$ cat src/rtl/truth_table_sweeper.sv
// Drives a 3-input gate under test through all 8 input vectors, samples its
// output after a programmable settle time and assembles/compares the truth table.
module truth_table_sweeper #(
    parameter int unsigned SETTLE_CYCLES = 4,
    parameter logic [7:0]  EXPECTED      = 8'hFC
) (
    input  logic       clk,
    input  logic       rst_n,
    input  logic       start,
    input  logic       abort,
    input  logic       out_sample,
    output logic       in1,
    output logic       in2,
    output logic       in3,
    output logic       busy,
    output logic       done,
    output logic       result_valid,
    output logic [7:0] result_table,
    output logic       match
);

    localparam int unsigned    CW       = $clog2(SETTLE_CYCLES + 1);
    localparam logic [CW-1:0]  CNT_LOAD = CW'(SETTLE_CYCLES - 1);

    localparam logic [1:0] S_IDLE   = 2'd0;
    localparam logic [1:0] S_SETTLE = 2'd1;
    localparam logic [1:0] S_SAMPLE = 2'd2;
    localparam logic [1:0] S_DONE   = 2'd3;

    logic [1:0]    r_state;
    logic [2:0]    r_idx;
    logic [CW-1:0] r_cnt;
    logic [2:0]    r_vec;
    logic          r_busy;
    logic          r_done;
    logic          r_valid;
    logic [7:0]    r_table;
    logic          r_match;

    always_ff @(posedge clk or negedge rst_n) begin
        if (!rst_n) begin
            r_state <= S_IDLE;
            r_idx   <= '0;
            r_cnt   <= '0;
            r_vec   <= '0;
            r_busy  <= 1'b0;
            r_done  <= 1'b0;
            r_valid <= 1'b0;
            r_table <= '0;
            r_match <= 1'b0;
        end else begin
            r_done <= 1'b0;
            if (abort) begin
                // Partial table is deliberately kept for post-mortem inspection.
                r_state <= S_IDLE;
                r_busy  <= 1'b0;
                r_vec   <= '0;
                r_valid <= 1'b0;
                r_match <= 1'b0;
            end else begin
                case (r_state)
                    S_IDLE: begin
                        if (start) begin
                            r_idx   <= '0;
                            r_vec   <= '0;
                            r_cnt   <= CNT_LOAD;
                            r_table <= '0;
                            r_valid <= 1'b0;
                            r_match <= 1'b0;
                            r_busy  <= 1'b1;
                            r_state <= S_SETTLE;
                        end
                    end
                    S_SETTLE: begin
                        if (r_cnt == '0) begin
                            r_state <= S_SAMPLE;
                        end else begin
                            r_cnt <= r_cnt - CW'(1);
                        end
                    end
                    S_SAMPLE: begin
                        r_table[3'd7 - r_idx] <= out_sample;
                        if (r_idx == 3'd7) begin
                            r_done  <= 1'b1;
                            r_state <= S_DONE;
                        end else begin
                            r_idx   <= r_idx + 3'd1;
                            r_vec   <= r_idx + 3'd1;
                            r_cnt   <= CNT_LOAD;
                            r_state <= S_SETTLE;
                        end
                    end
                    default: begin
                        // r_table already holds the last sample written in SAMPLE.
                        r_valid <= 1'b1;
                        r_match <= (r_table == EXPECTED);
                        r_busy  <= 1'b0;
                        r_vec   <= '0;
                        r_state <= S_IDLE;
                    end
                endcase
            end
        end
    end

    assign in1          = r_vec[2];
    assign in2          = r_vec[1];
    assign in3          = r_vec[0];
    assign busy         = r_busy;
    assign done         = r_done;
    assign result_valid = r_valid;
    assign result_table = r_table;
    assign match        = r_match;

endmodule

$ cat config.mk
export PLATFORM = ihp-sg13g2
export DESIGN_NAME = truth_table_sweeper
export DESIGN_NICKNAME = d
export VERILOG_FILES = /design/src/rtl/truth_table_sweeper.sv
export SDC_FILE = /design/constraint.sdc
export NUM_CORES = 1
export LEC_CHECK = 0
export ABC_AREA = 1
export BUFFER_PORTS_ARGS = -buffer_cell sg13g2_buf_2
export CAP_MARGIN = 10
export CORE_MARGIN = 22
export CORE_UTILIZATION = 51
export CTS_CLUSTER_DIAMETER = 150
export DETAILED_ROUTE_END_ITERATION = 12
export GPL_ROUTABILITY_DRIVEN = 1
export MAX_ROUTING_LAYER = Metal4
export PLACE_DENSITY = 0.75
export SETUP_SLACK_MARGIN = 0.3
export SYNTH_ARGS = -nofsm -noshare
export SYNTH_HDL_FRONTEND = slang
export SYNTH_SLANG_ARGS = --single-unit
$ cat constraint.sdc
create_clock -name clk -period 0.9 [get_ports clk]
set_input_delay 0.09 -clock clk [delete_from_list [all_inputs] [get_ports clk]]
set_output_delay 0.09 -clock clk [all_outputs]
set_load 0.1 [all_outputs]
Word-level counts from Yosys, hierarchy flattened. Index checks and enable logic that the tools add are counted.

Flip-flop bits (word level): 23. Input bits: 5. Output and inout port bits: 15. Logic and storage cells: 69.

$add $sub $neg: 3. Magnitude comparators: 2. Eq/ne operators: 12. Muxes and demuxes: 30. Bitwise operators: 1. Reductions and logical operators: 12.

Operators by type and width (number): 2-to-1 mux 3 bit (6); one-hot mux 3 bit (3 select lines) (2); one-hot mux 8 bit (2 select lines) (1); 2-to-1 mux 1 bit (9); != test 3 bit, second input constant (3); bitwise mux 8 bit (1); equality test 8 bit, second input constant (1); 2-to-1 mux 2 bit (4); 2-to-1 mux 8 bit (1); != test 2 bit, second input constant (4); one-hot mux 1 bit (2 select lines) (3); one-hot mux 2 bit (3 select lines) (1); one-hot mux 3 bit (2 select lines) (1); AND reduction 3 bit (2); AND reduction 5 bit (1); less-than comparator 3 x 4 -> 1 bit, second input constant (1); AND reduction 2 bit (2); AND reduction 4 bit (1); adder 3 x 1 -> 3 bit, second input constant (1); demux 1 bit (select 3 bit) (1); equality test 3 bit, second input constant (1); greater-or-equal comparator 3 x 1 -> 1 bit, second input constant (1); zero test 3 bit (1); nonzero test 3 bit (1); other kinds (10) (10).

Depth between registers and ports, before layout. Gate-level depths: netlist of run 1.

Depth in word-level cells: 7. Depth in mapped cells: 8. Depth with buffers taken out: 8.

Worst setup path after synthesis of run 1. Ideal clock, no wire load.

Kind: register to register. Start: reg r_table[5], in the netlist result_table[5]. End: reg r_match, in the netlist match. Setup time: 119 ps. Arrival time: 797 ps. Data required time: 781 ps. Path slack: -16 ps. Stages on the path, launching flop included: 5. Path buffers: 0. Clock period less this slack: 916 ps. Cell sequence: dfrbpq_1 nand2_1 nor3_1 nand3b_1 nand2_1.

Word-level cells in the longest chain between the ends: 3.

RTL lines: start: declaration (RTL line 37) `logic [7:0] r_table;`; start signal: indexed assignment (RTL line 82) `r_table[3'd7 - r_idx] <= out_sample;`; equality test 8 bit (RTL line 96) `r_match <= (r_table == EXPECTED);`; one-hot mux 1 bit (2 select lines) (RTL line 61) `case (r_state)`; 2-to-1 mux 1 bit (RTL line 53) `if (abort) begin`; end signal: assignment (RTL line 96); end: declaration (RTL line 38) `logic r_match;`.

Every way passes these cells. A chain may end at the register's enable or synchronous reset.

Final worst setup path of run 1.
Start: reg r_state[0]. End: reg r_table[1], in the netlist result_table[1].

Word-level cells in the longest chain between the ends: 3. Elaborated cells on any way between the ends: 6. Classes of those cells: eq/ne (2); mux (1); reduce/logical (3).

RTL lines: start: declaration (RTL line 30) `logic [1:0] r_state;`; start signal: assignment (RTL line 42) `r_state <= S_IDLE;`; start signal: assignment (RTL line 55) `r_state <= S_IDLE;`; start signal: assignment (RTL line 71) `r_state <= S_SETTLE;`; equality test 2 bit / zero test 2 bit (equally long branches) (RTL line 61); nonzero test 2 bit (no line) / != test 2 bit (equally long branches); AND reduction 3 bit (no line).

Several ways; a longest one is shown, not always the timed one.

==> summary.md, run 1 <==
| Metric | Value |
|---|---|
| GPL Wtd Cong | 0.621 |
| Placed cells | 170 |
| Buffer levels on the longest clock path | 2 |
| Initial antenna violation count | 0 |
| Slew @ Worst Pin | 0.292 ns |
| Via count | 1,321 |
| RSZ-0062 raised after global routing | true |
| Final Core Density | 82.8% |
| Final hold vios | 0 |
| Clk pin slew, worst setup/hold paths | 0.08 ns |
| Initial Util | 54.6% |
| Final worst slack | -0.0482 ns |
| Leakage | 0.0821 uW |
| Drt total wl | 5810 um |
| Tapcell count | 0 |
| Final TNS setup | -0.133 ns |
| Core area | 3890 um2 |
| Violated checks | setup timing |
| Routed Antenna Nets | 0 |
| Die width | 109 um |
| Cts bufs inserted | 5 |
| Startpoint Class | flop |
| Seq/Total Area, Yosys | 53.1% |
| Root Driver | buf_2 |
| Post-route insts no fill | 207 |
| Simple-gate share of the synthesized area | 35.5% |
| Hpwl dp | 3040 um |
| Iter 0 DRT Violations | 111 |
| HP Class | in -> async |
| CTS Hold Buffers Added | 0 |
| Synth Cell Area | 2120 um2 |
| Critical Path RT | 0.97 ns |
| Crit Path Max Fanout | 7 |
| Finish-stage setup viols | 6 |
| Tot GR Track Use | 7.46% |
| Cell variety after synth | 17 |
| Maxcap violations | 0 |
| # rows | 16 |
| Clk Latency, worst-skew pair | 0.20 ns |
| Via density | 6.38 |
| Compound-gate portion of the synthesized area | 6.84% |
| Critical Path End Type | flop |
| Number of global-route vias before repair | 1,200 |
| Pre-CTS setup slack | 0.0353 ns |
| Yosys top cell area share | 53.1% |
| H-tree depth | 2 |
| Crit path kind | reg -> reg |
| Slew Limit Fails | 0 |
| Fill cells | 121 |
| Power Density | 904 nW/um2 |
| Status | finished with violations |
| Maximum vdd ir drop | 10.8 mV |
| Area of the multi-input gates | 967 um2 |
| First-pass iteration count of the detailed router | 4 |
| Grt total ovfl | 0 |
| Seq cells post-synth | 23 |
| Final min period | 0.948 ns |
| Post-synthesis xor/xnor area fraction | 0.684% |
| Fraction of synthesized area in multiplexers | 0% |
| Register area | 1160 um2 |
| Synthesized instance count | 144 |
| Yosys warning total | 1 |
| Combinational family with the most area after synthesis | simple AND/OR/NAND/NOR gates |
| Mean post-synth cell area | 14.7 um2 |
| CTS tree | built |
| CTS Sinks | 23 |
| Slew HR | 88.4% |
| Pin count of the biggest net entering global routing | 9 |
| Peak Freq | 1.05 GHz |
| Ant. Diodes | 0 |
| First-pass GRT wire length | 7140 um |
| Main area contributors after synthesis | dfrbpq_1 (53%), nand2_1 (14%), nand3_1 (6.4%), nor2_1 (4.4%), o21ai_1 (4.3%) |
| Share of cells above drive strength 1 | 37.7% |
| Die span in y | 109 um |
| Hold_ws | 0.145 ns |
| Die area | 11,800 um2 |
| Port bufs | 19 |
| Reg2Reg Depth | 6 |
| Synth area leader | dfrbpq_1 |
| Synth Net Count | 149 |
| Final #Nets | 211 |
| Clk_skew | 0.0137 ns |
| # IOs | 20 |
| Max-fanout violation count | 0 |
| DRC Markers | 0 |
| Drt wl/cell | 28.1 um |
| Worst EP arrival | 1.02 ns |
| Fin crit share | 105% |
| P&R area growth vs syn | 51.8% |
power by group:
group | internal [uW] | total (uW) | switching, uW
logic | 360 | 860 | 500
registers | 1570 | 1680 | 107
clock network | 140 | 375 | 235
total | 2070 | 2910 | 842
per-stage QoR:
| stage | total power, uW | area, um2 |
|---|---|---|
| 6_report | 2910 | 3220 |
| 5_1_grt | 3040 | 3220 |
| 4_1_cts | 2720 | 2940 |
| 3_5_place_dp | 2250 | 2390 |
| 3_3_place_gp | 2240 | 2390 |
| 2_1_floorplan | 2110 | 2160 |
registers in the layout (all words and copies together), names as in the netlist:
name	flops
result_table	8
r_cnt	3
r_idx	3
r_vec	3
r_state	2
busy	1
done	1
match	1
result_valid	1
layer usage:
metal	vias up	global-route usage, %	wire length (um)
Metal1	611	-	-
Metal2	633	14.4	2900
Metal3	77	7.85	2450
Metal4	0	0	461
Metal5	-	-	0
Yosys cell counts:
master and count:
a21oi_1 6, dfrbpq_1 23, inv_1 10, inv_2 4, nand2_1 41, nand2_2 4, nand2b_1 2, nand3_1 15
nand3b_1 3, nand4_1 3, nor2_1 13, nor2_2 2, nor2b_1 1, nor2b_2 2, nor3_1 4, o21ai_1 10
xor2_1 1
layout by cell type, fill, tap and decap left out:
cell / count
a21oi_1: 6
buf_1: 30
buf_16: 12
buf_2: 16
buf_8: 4
dfrbpq_1: 6
dfrbpq_2: 17
inv_1: 9
inv_2: 5
inv_4: 1
nand2_1: 29
nand2_2: 16
nand2b_1: 2
nand3_1: 15
nand3b_1: 3
nand4_1: 3
nor2_1: 10
nor2_2: 5
nor2b_1: 1
nor2b_2: 2
nor3_1: 4
o21ai_1: 10
xor2_1: 1
critical path: stages (launching register included):
cell and delay [ns]:
dfrbpq_2 0.22, nor2_2 0.10, inv_2 0.05, nor2_2 0.12
buf_8 0.12, nand4_1 0.13, o21ai_1 0.08
cell type report:
class	count	share of cell area, %
flip-flops and latches	23	35.9
multi-input cells	107	30.0
repair buffers	55	29.2
inverters	14	2.82
clock buffers	7	1.86
clock inverters	1	0.169
cell families (layout without fill, tap and decap cells):
family                 after synthesis  count (layout)
AO/OA/AOI/OAI                       16              16
XOR/XNOR                             1               1
buffers and inverters               14              77
flip-flops                          23              23
AND/OR/NAND/NOR                     90              90
path summary, 6_finish.rpt:
path | to | start | slack [ns]
setup / recovery | result_table[1] | r_state[0] | -0.05
hold reg to reg | r_vec[0] | r_vec[0] | 0.33
min in group clk | result_valid | abort | 0.15
max in group asynchronous | r_vec[1] | rst_n | 0.55
setup reg to reg | result_table[1] | r_state[0] | -0.05
hold / removal | r_idx[1] | rst_n | 0.15
timing repair:
| item | 4_1_cts | 5_1_grt |
|---|---|---|
| resized for setup | 46 | 17 |
| pin swaps | 6 | 3 |
| setup buffers | 18 | 11 |
| setup endpoints to repair | 38 | 38 |
Power figures use the tool's default switching activity.
==> inputs of run 2 (changes only) <==
--- a/config.mk
+++ b/config.mk
@@ -8,7 +8,7 @@
 export ABC_AREA = 1
 export BUFFER_PORTS_ARGS = -buffer_cell sg13g2_buf_2
 export CAP_MARGIN = 10
-export CORE_MARGIN = 22
+export CORE_MARGIN = 20
 export CORE_UTILIZATION = 51
 export CTS_CLUSTER_DIAMETER = 150
 export DETAILED_ROUTE_END_ITERATION = 12
==> run 2 against run 1 <==
  * The run still ends with setup timing unresolved
  * Via count rose by 2.7%
  * Die area fell by 7.2%
  * Clock skew rose by 0.0057 ns
  * Critical path depth did not move
  * Register-to-register slack barely moved
  * Fmax fell by 0.62%
  * Power rose by 1.9%
  * Sequential cell count did not move
  * First-iteration DRC count rose by 19%
==> summary.md, run 2 (synthesized netlist as in run 1, its figures left out) <==
| Metric | Value |
|---|---|
| Status | finished with violations |
| Violated checks | setup timing |
| Tot GR Track Use | 8.23% |
| Slew @ Worst Pin | 0.267 ns |
| Tapcell count | 0 |
| Critical Path End Type | flop |
| Final hold vios | 0 |
| Initial Util | 54.6% |
| Register area | 1160 um2 |
| Number of global-route vias before repair | 1,177 |
| Buffer levels on the longest clock path | 2 |
| Core area | 3890 um2 |
| H-tree depth | 2 |
| Drt total wl | 6000 um |
| Critical Path RT | 0.98 ns |
| CTS Sinks | 23 |
| Grt total ovfl | 0 |
| Pin count of the biggest net entering global routing | 9 |
| # IOs | 20 |
| Maxcap violations | 0 |
| Final TNS setup | -0.239 ns |
| Crit path kind | reg -> reg |
| Commonest cells after routing, fill and taps aside | buf_1 (29), nand2_1 (27), dfrbpq_2 (19) |
| Slew Limit Fails | 0 |
| CTS Hold Buffers Added | 0 |
| Fill cells | 112 |
| First-pass iteration count of the detailed router | 4 |
| Buffers and inverters on the worst path | 1 |
| Crit Path Max Fanout | 5 |
| Ant. Diodes | 0 |
| Leading cell type in the layout, fill and taps excluded | buf_1 |
| Die area | 10,900 um2 |
| Hpwl dp | 3050 um |
| Cts bufs inserted | 5 |
| Cell family with most CP delay | simple AND/OR/NAND/NOR gates |
| Worst EP arrival | 1.03 ns |
| Final min period | 0.954 ns |
| Fin crit share | 106% |
| DRC Markers | 0 |
| Via density | 6.62 |
| GPL Wtd Cong | 0.612 |
| Die span in y | 105 um |
| Via count | 1,357 |
| Area of the multi-input gates | 989 um2 |
| Finish-stage setup viols | 12 |
| Initial antenna violation count | 0 |
| Share of cells above drive strength 1 | 42.0% |
| Clk Latency, worst-skew pair | 0.22 ns |
| Final worst slack | -0.0542 ns |
| Routed Antenna Nets | 0 |
| HP Class | in -> async |
| Die width | 105 um |
| Final Core Density | 84.3% |
| Pre-CTS setup slack | 0.00493 ns |
| Total Power | 2970 uW |
| Port bufs | 19 |
| First-pass GRT wire length | 6980 um |
| Max reg flops | 8 |
| Root Driver | buf_2 |
| Maximum vdd ir drop | 6.09 mV |
| Reg2Reg Depth | 6 |
| # rows | 16 |
| RSZ-0062 raised after global routing | true |
| Clk_skew | 0.0194 ns |
| Peak Freq | 1.05 GHz |
| Power Density | 906 nW/um2 |
| Crit path from | r_state[0] |
| CTS tree | built |
| Leakage | 0.0813 uW |
| Drt wl/cell | 29.3 um |
| RR Startpoint | r_state[0] |
| Critical path's slowest cell | dfrbpq_2 |
| Startpoint Class | flop |
| Clk pin slew, worst setup/hold paths | 0.08 ns |
| FF-to-FF End | result_table[4] |
| Slew HR | 89.3% |
| Final #Nets | 209 |
| Worst reg2reg setup slack | -0.05 ns |
| Max stage delay on crit path | 0.23 ns |
| Cell Chain, Critical Path | buf_1, nor2_1, nor2_2, nand2_2, nand2_1, o21ai_1 |
| Max-fanout violation count | 0 |
| Iter 0 DRT Violations | 132 |
| P&R area growth vs syn | 54.4% |
-- run 2: routing by layer --
metal / track usage (%) / share of wire (%) / vias to the layer above / wire length (um)
Metal1: - / - / 610 / -
Metal2: 14.9 / 48 / 644 / 2900
Metal5: - / 0 / - / 0
Metal4: 0 / 9.3 / 0 / 556
Metal3: 9.41 / 42 / 103 / 2550
-- run 2: worst max-delay path by stage --
stage,to,slack (ns),depth (start not counted)
after floorplan,r_cnt[0],0.12,7
after global placement,result_table[1],0.04,6
after detailed placement,result_table[1],0.005,6
after CTS,result_table[2],0.05,7
after global routing,result_table[4],-0.08,6
final,result_table[4],-0.05,6
-- run 2: worst register-to-register path, stage delays in order (launching register included) --
cell      delay (ns)
dfrbpq_2        0.23
buf_1           0.08
nor2_1          0.13
nor2_2          0.10
nand2_2         0.08
nand2_1         0.07
o21ai_1         0.11
-- run 2: layout make-up --
cell class              count  area share, %
clock inverters             1          0.166
clock buffers               7           1.83
multi-input cells         107           30.2
flip-flops and latches     23           35.4
repair buffers             53           29.6
inverters                  14           2.88
-- run 2: repair_timing --
item                       CTS  global route
setup endpoints to repair   38            38
resized for setup           45            28
setup buffers               21             6
pin swaps                   10            10
-- run 2: per-stage QoR --
stage | std cells | cell area, um2 | hold WS, ns
floorplan | 144 | 2160 | 0.187
finish | 205 | 3280 | 0.119
CTS | 199 | 2890 | 0.108
detailed placement | 170 | 2390 | 0.287
global placement | 170 | 2390 | 0.282
global route | 205 | 3280 | 0.111
-- run 2: report_power, final --
group          internal [uW]  total [uW]  switching (uW)
logic                    371         893             522
registers               1570        1700             123
clock network            139         380             240
total                   2080        2970             885
==> inputs of run 3 (changes only) <==
--- a/config.mk
+++ b/config.mk
@@ -6,8 +6,7 @@
 export NUM_CORES = 1
 export LEC_CHECK = 0
 export ABC_AREA = 1
-export BUFFER_PORTS_ARGS = -buffer_cell sg13g2_buf_2
-export CAP_MARGIN = 10
+export BUFFER_PORTS_ARGS = -buffer_cell sg13g2_buf_1
 export CORE_MARGIN = 20
 export CORE_UTILIZATION = 51
 export CTS_CLUSTER_DIAMETER = 150
==> run 3 against run 2 <==
  * The run still ends with setup timing unresolved
  * Sequential cell count is the same
  * Sequential power barely moved
  * Power shrank 0.28%
  * Clock skew is 0.00064 ns lower
  * Die area did not move
  * Worst setup slack lost 0.035 ns
  * Highest routed layer unchanged
==> summary.md, run 3 (synthesized netlist as in run 1, its figures left out) <==
| Metric | Value |
|---|---|
| Startpoint Class | flop |
| Clk pin slew, worst setup/hold paths | 0.08 ns |
| Via density | 6.51 |
| Wire length on Metal3 | 2360 um |
| Routed Antenna Nets | 0 |
| Leakage | 0.0801 uW |
| Commonest cells after routing, fill and taps aside | buf_1 (38), nand2_1 (29), dfrbpq_2 (18) |
| Hpwl dp | 3030 um |
| Initial Util | 54.6% |
| Leading cell type in the layout, fill and taps excluded | buf_1 |
| Post-DP Area | 2380 um2 |
| Worst EP arrival | 1.07 ns |
| Crit Path Max Fanout | 5 |
| Status | finished with violations |
| Critical Path End Type | flop |
| Root Driver | buf_2 |
| Hold_ws | 0.164 ns |
| DRC Markers | 0 |
| Drt total wl | 6000 um |
| Core area | 3890 um2 |
| # IOs | 20 |
| RSZ-0062 raised after global routing | true |
| Fin crit share | 110% |
| GPL Wtd Cong | 0.609 |
| Ant. Diodes | 0 |
| Peak Freq | 1.01 GHz |
| Final Core Density | 83.3% |
| Power Density | 914 nW/um2 |
| HP Class | in -> reg |
| Drt wl/cell | 28.7 um |
| Initial antenna violation count | 0 |
| Slew HR | 89.0% |
| Clk_skew | 0.0188 ns |
| Die area | 10,900 um2 |
| Die span in y | 105 um |
| Cts bufs inserted | 5 |
| Final TNS setup | -0.454 ns |
| Slew Limit Fails | 0 |
| Metal4 wire len | 897 um |
| P&R area growth vs syn | 52.6% |
| First-pass iteration count of the detailed router | 4 |
| Crit path kind | reg -> reg |
| H-tree depth | 2 |
| Final hold vios | 0 |
| CTS Hold Buffers Added | 0 |
| Final #Nets | 213 |
| Finish-stage setup viols | 11 |
| # rows | 16 |
| Number of global-route vias before repair | 1,170 |
| First-pass GRT wire length | 7480 um |
| Max reg flops | 8 |
| Critical Path RT | 0.98 ns |
| Via count | 1,361 |
| Share of cells above drive strength 1 | 36.4% |
| Tot GR Track Use | 8.92% |
| Maxcap violations | 0 |
| Final Instance Area | 3240 um2 |
| Metal2 Wirelength | 2750 um |
| CTS Sinks | 23 |
| Worst reg2reg setup slack | -0.09 ns |
| Slew @ Worst Pin | 0.277 ns |
| Fill cells | 119 |
| Tapcell count | 0 |
| Grt total ovfl | 0 |
| Maximum vdd ir drop | 8.82 mV |
| Final worst slack | -0.0892 ns |
| Buffer levels on the longest clock path | 2 |
| Pin count of the biggest net entering global routing | 9 |
| Clk Latency, worst-skew pair | 0.22 ns |
| Total Power | 2960 uW |
| CTS tree | built |
| Die width | 105 um |
| Final min period | 0.989 ns |
| Max-fanout violation count | 0 |
| Iter 0 DRT Violations | 225 |
| DR top layer | Metal4 |
| Port bufs | 19 |
| Violated checks | setup timing |
==> run 3: cell types whose count changed in the layout (fill, tap and decap cells not counted), sizes merged <==
cell and delta:
buf +4
==> run 3: layout make-up <==
cell class	count	area (um2)	area share (%)
repair buffers	57	945	29.2
clock buffers	7	59.9	1.85
inverters	14	92.5	2.86
clock inverters	1	5.44	0.168
multi-input cells	107	978	30.2
flip-flops and latches	23	1160	35.8
==> run 3: worst paths after layout <==
kind	from	endpoint	cells past startpoint
setup / recovery	r_state[0]	result_table[3]	5
hold / removal	abort	match	4
setup reg to reg	r_state[0]	result_table[3]	5
hold reg to reg	r_vec[2]	r_vec[2]	2
max in group asynchronous	rst_n	busy	2
min in group asynchronous	rst_n	r_cnt[1]	1
==> run 3: worst max-delay path, stage by stage, from the launching register on <==
cell	delay, ns
dfrbpq_2	0.23
nor2_2	0.10
o21ai_1	0.17
buf_1	0.11
o21ai_1	0.13
nand2_1	0.10
==> run 3: layer usage <==
layer / global-route usage (%) / vias up
Metal2: 17.5 / 615
Metal1: - / 616
Metal3: 9.04 / 130
Metal5: - / -
Metal4: 0.182 / 0
==> run 3: power breakdown <==
| group | internal [uW] | switching (uW) | total, uW |
|---|---|---|---|
| combinational | 361 | 534 | 895 |
| clock | 139 | 240 | 380 |
| sequential | 1570 | 114 | 1690 |
==> run 3: what timing repair did <==
action                                  4_1_cts  5_1_grt
pin swaps                                     9        8
setup buffers                                17       14
endpoints found under the setup margin       38       38
cloned                                        0        0
resized for setup                            47       18
==> run 3: per-stage QoR <==
stage | std cells | setup slack, ns
floorplan | 144 | 0.117
global placement | 170 | 0.0781
detailed placement | 170 | 0.0323
CTS | 195 | 0.0502
global route | 209 | -0.166
finish | 209 | -0.0892
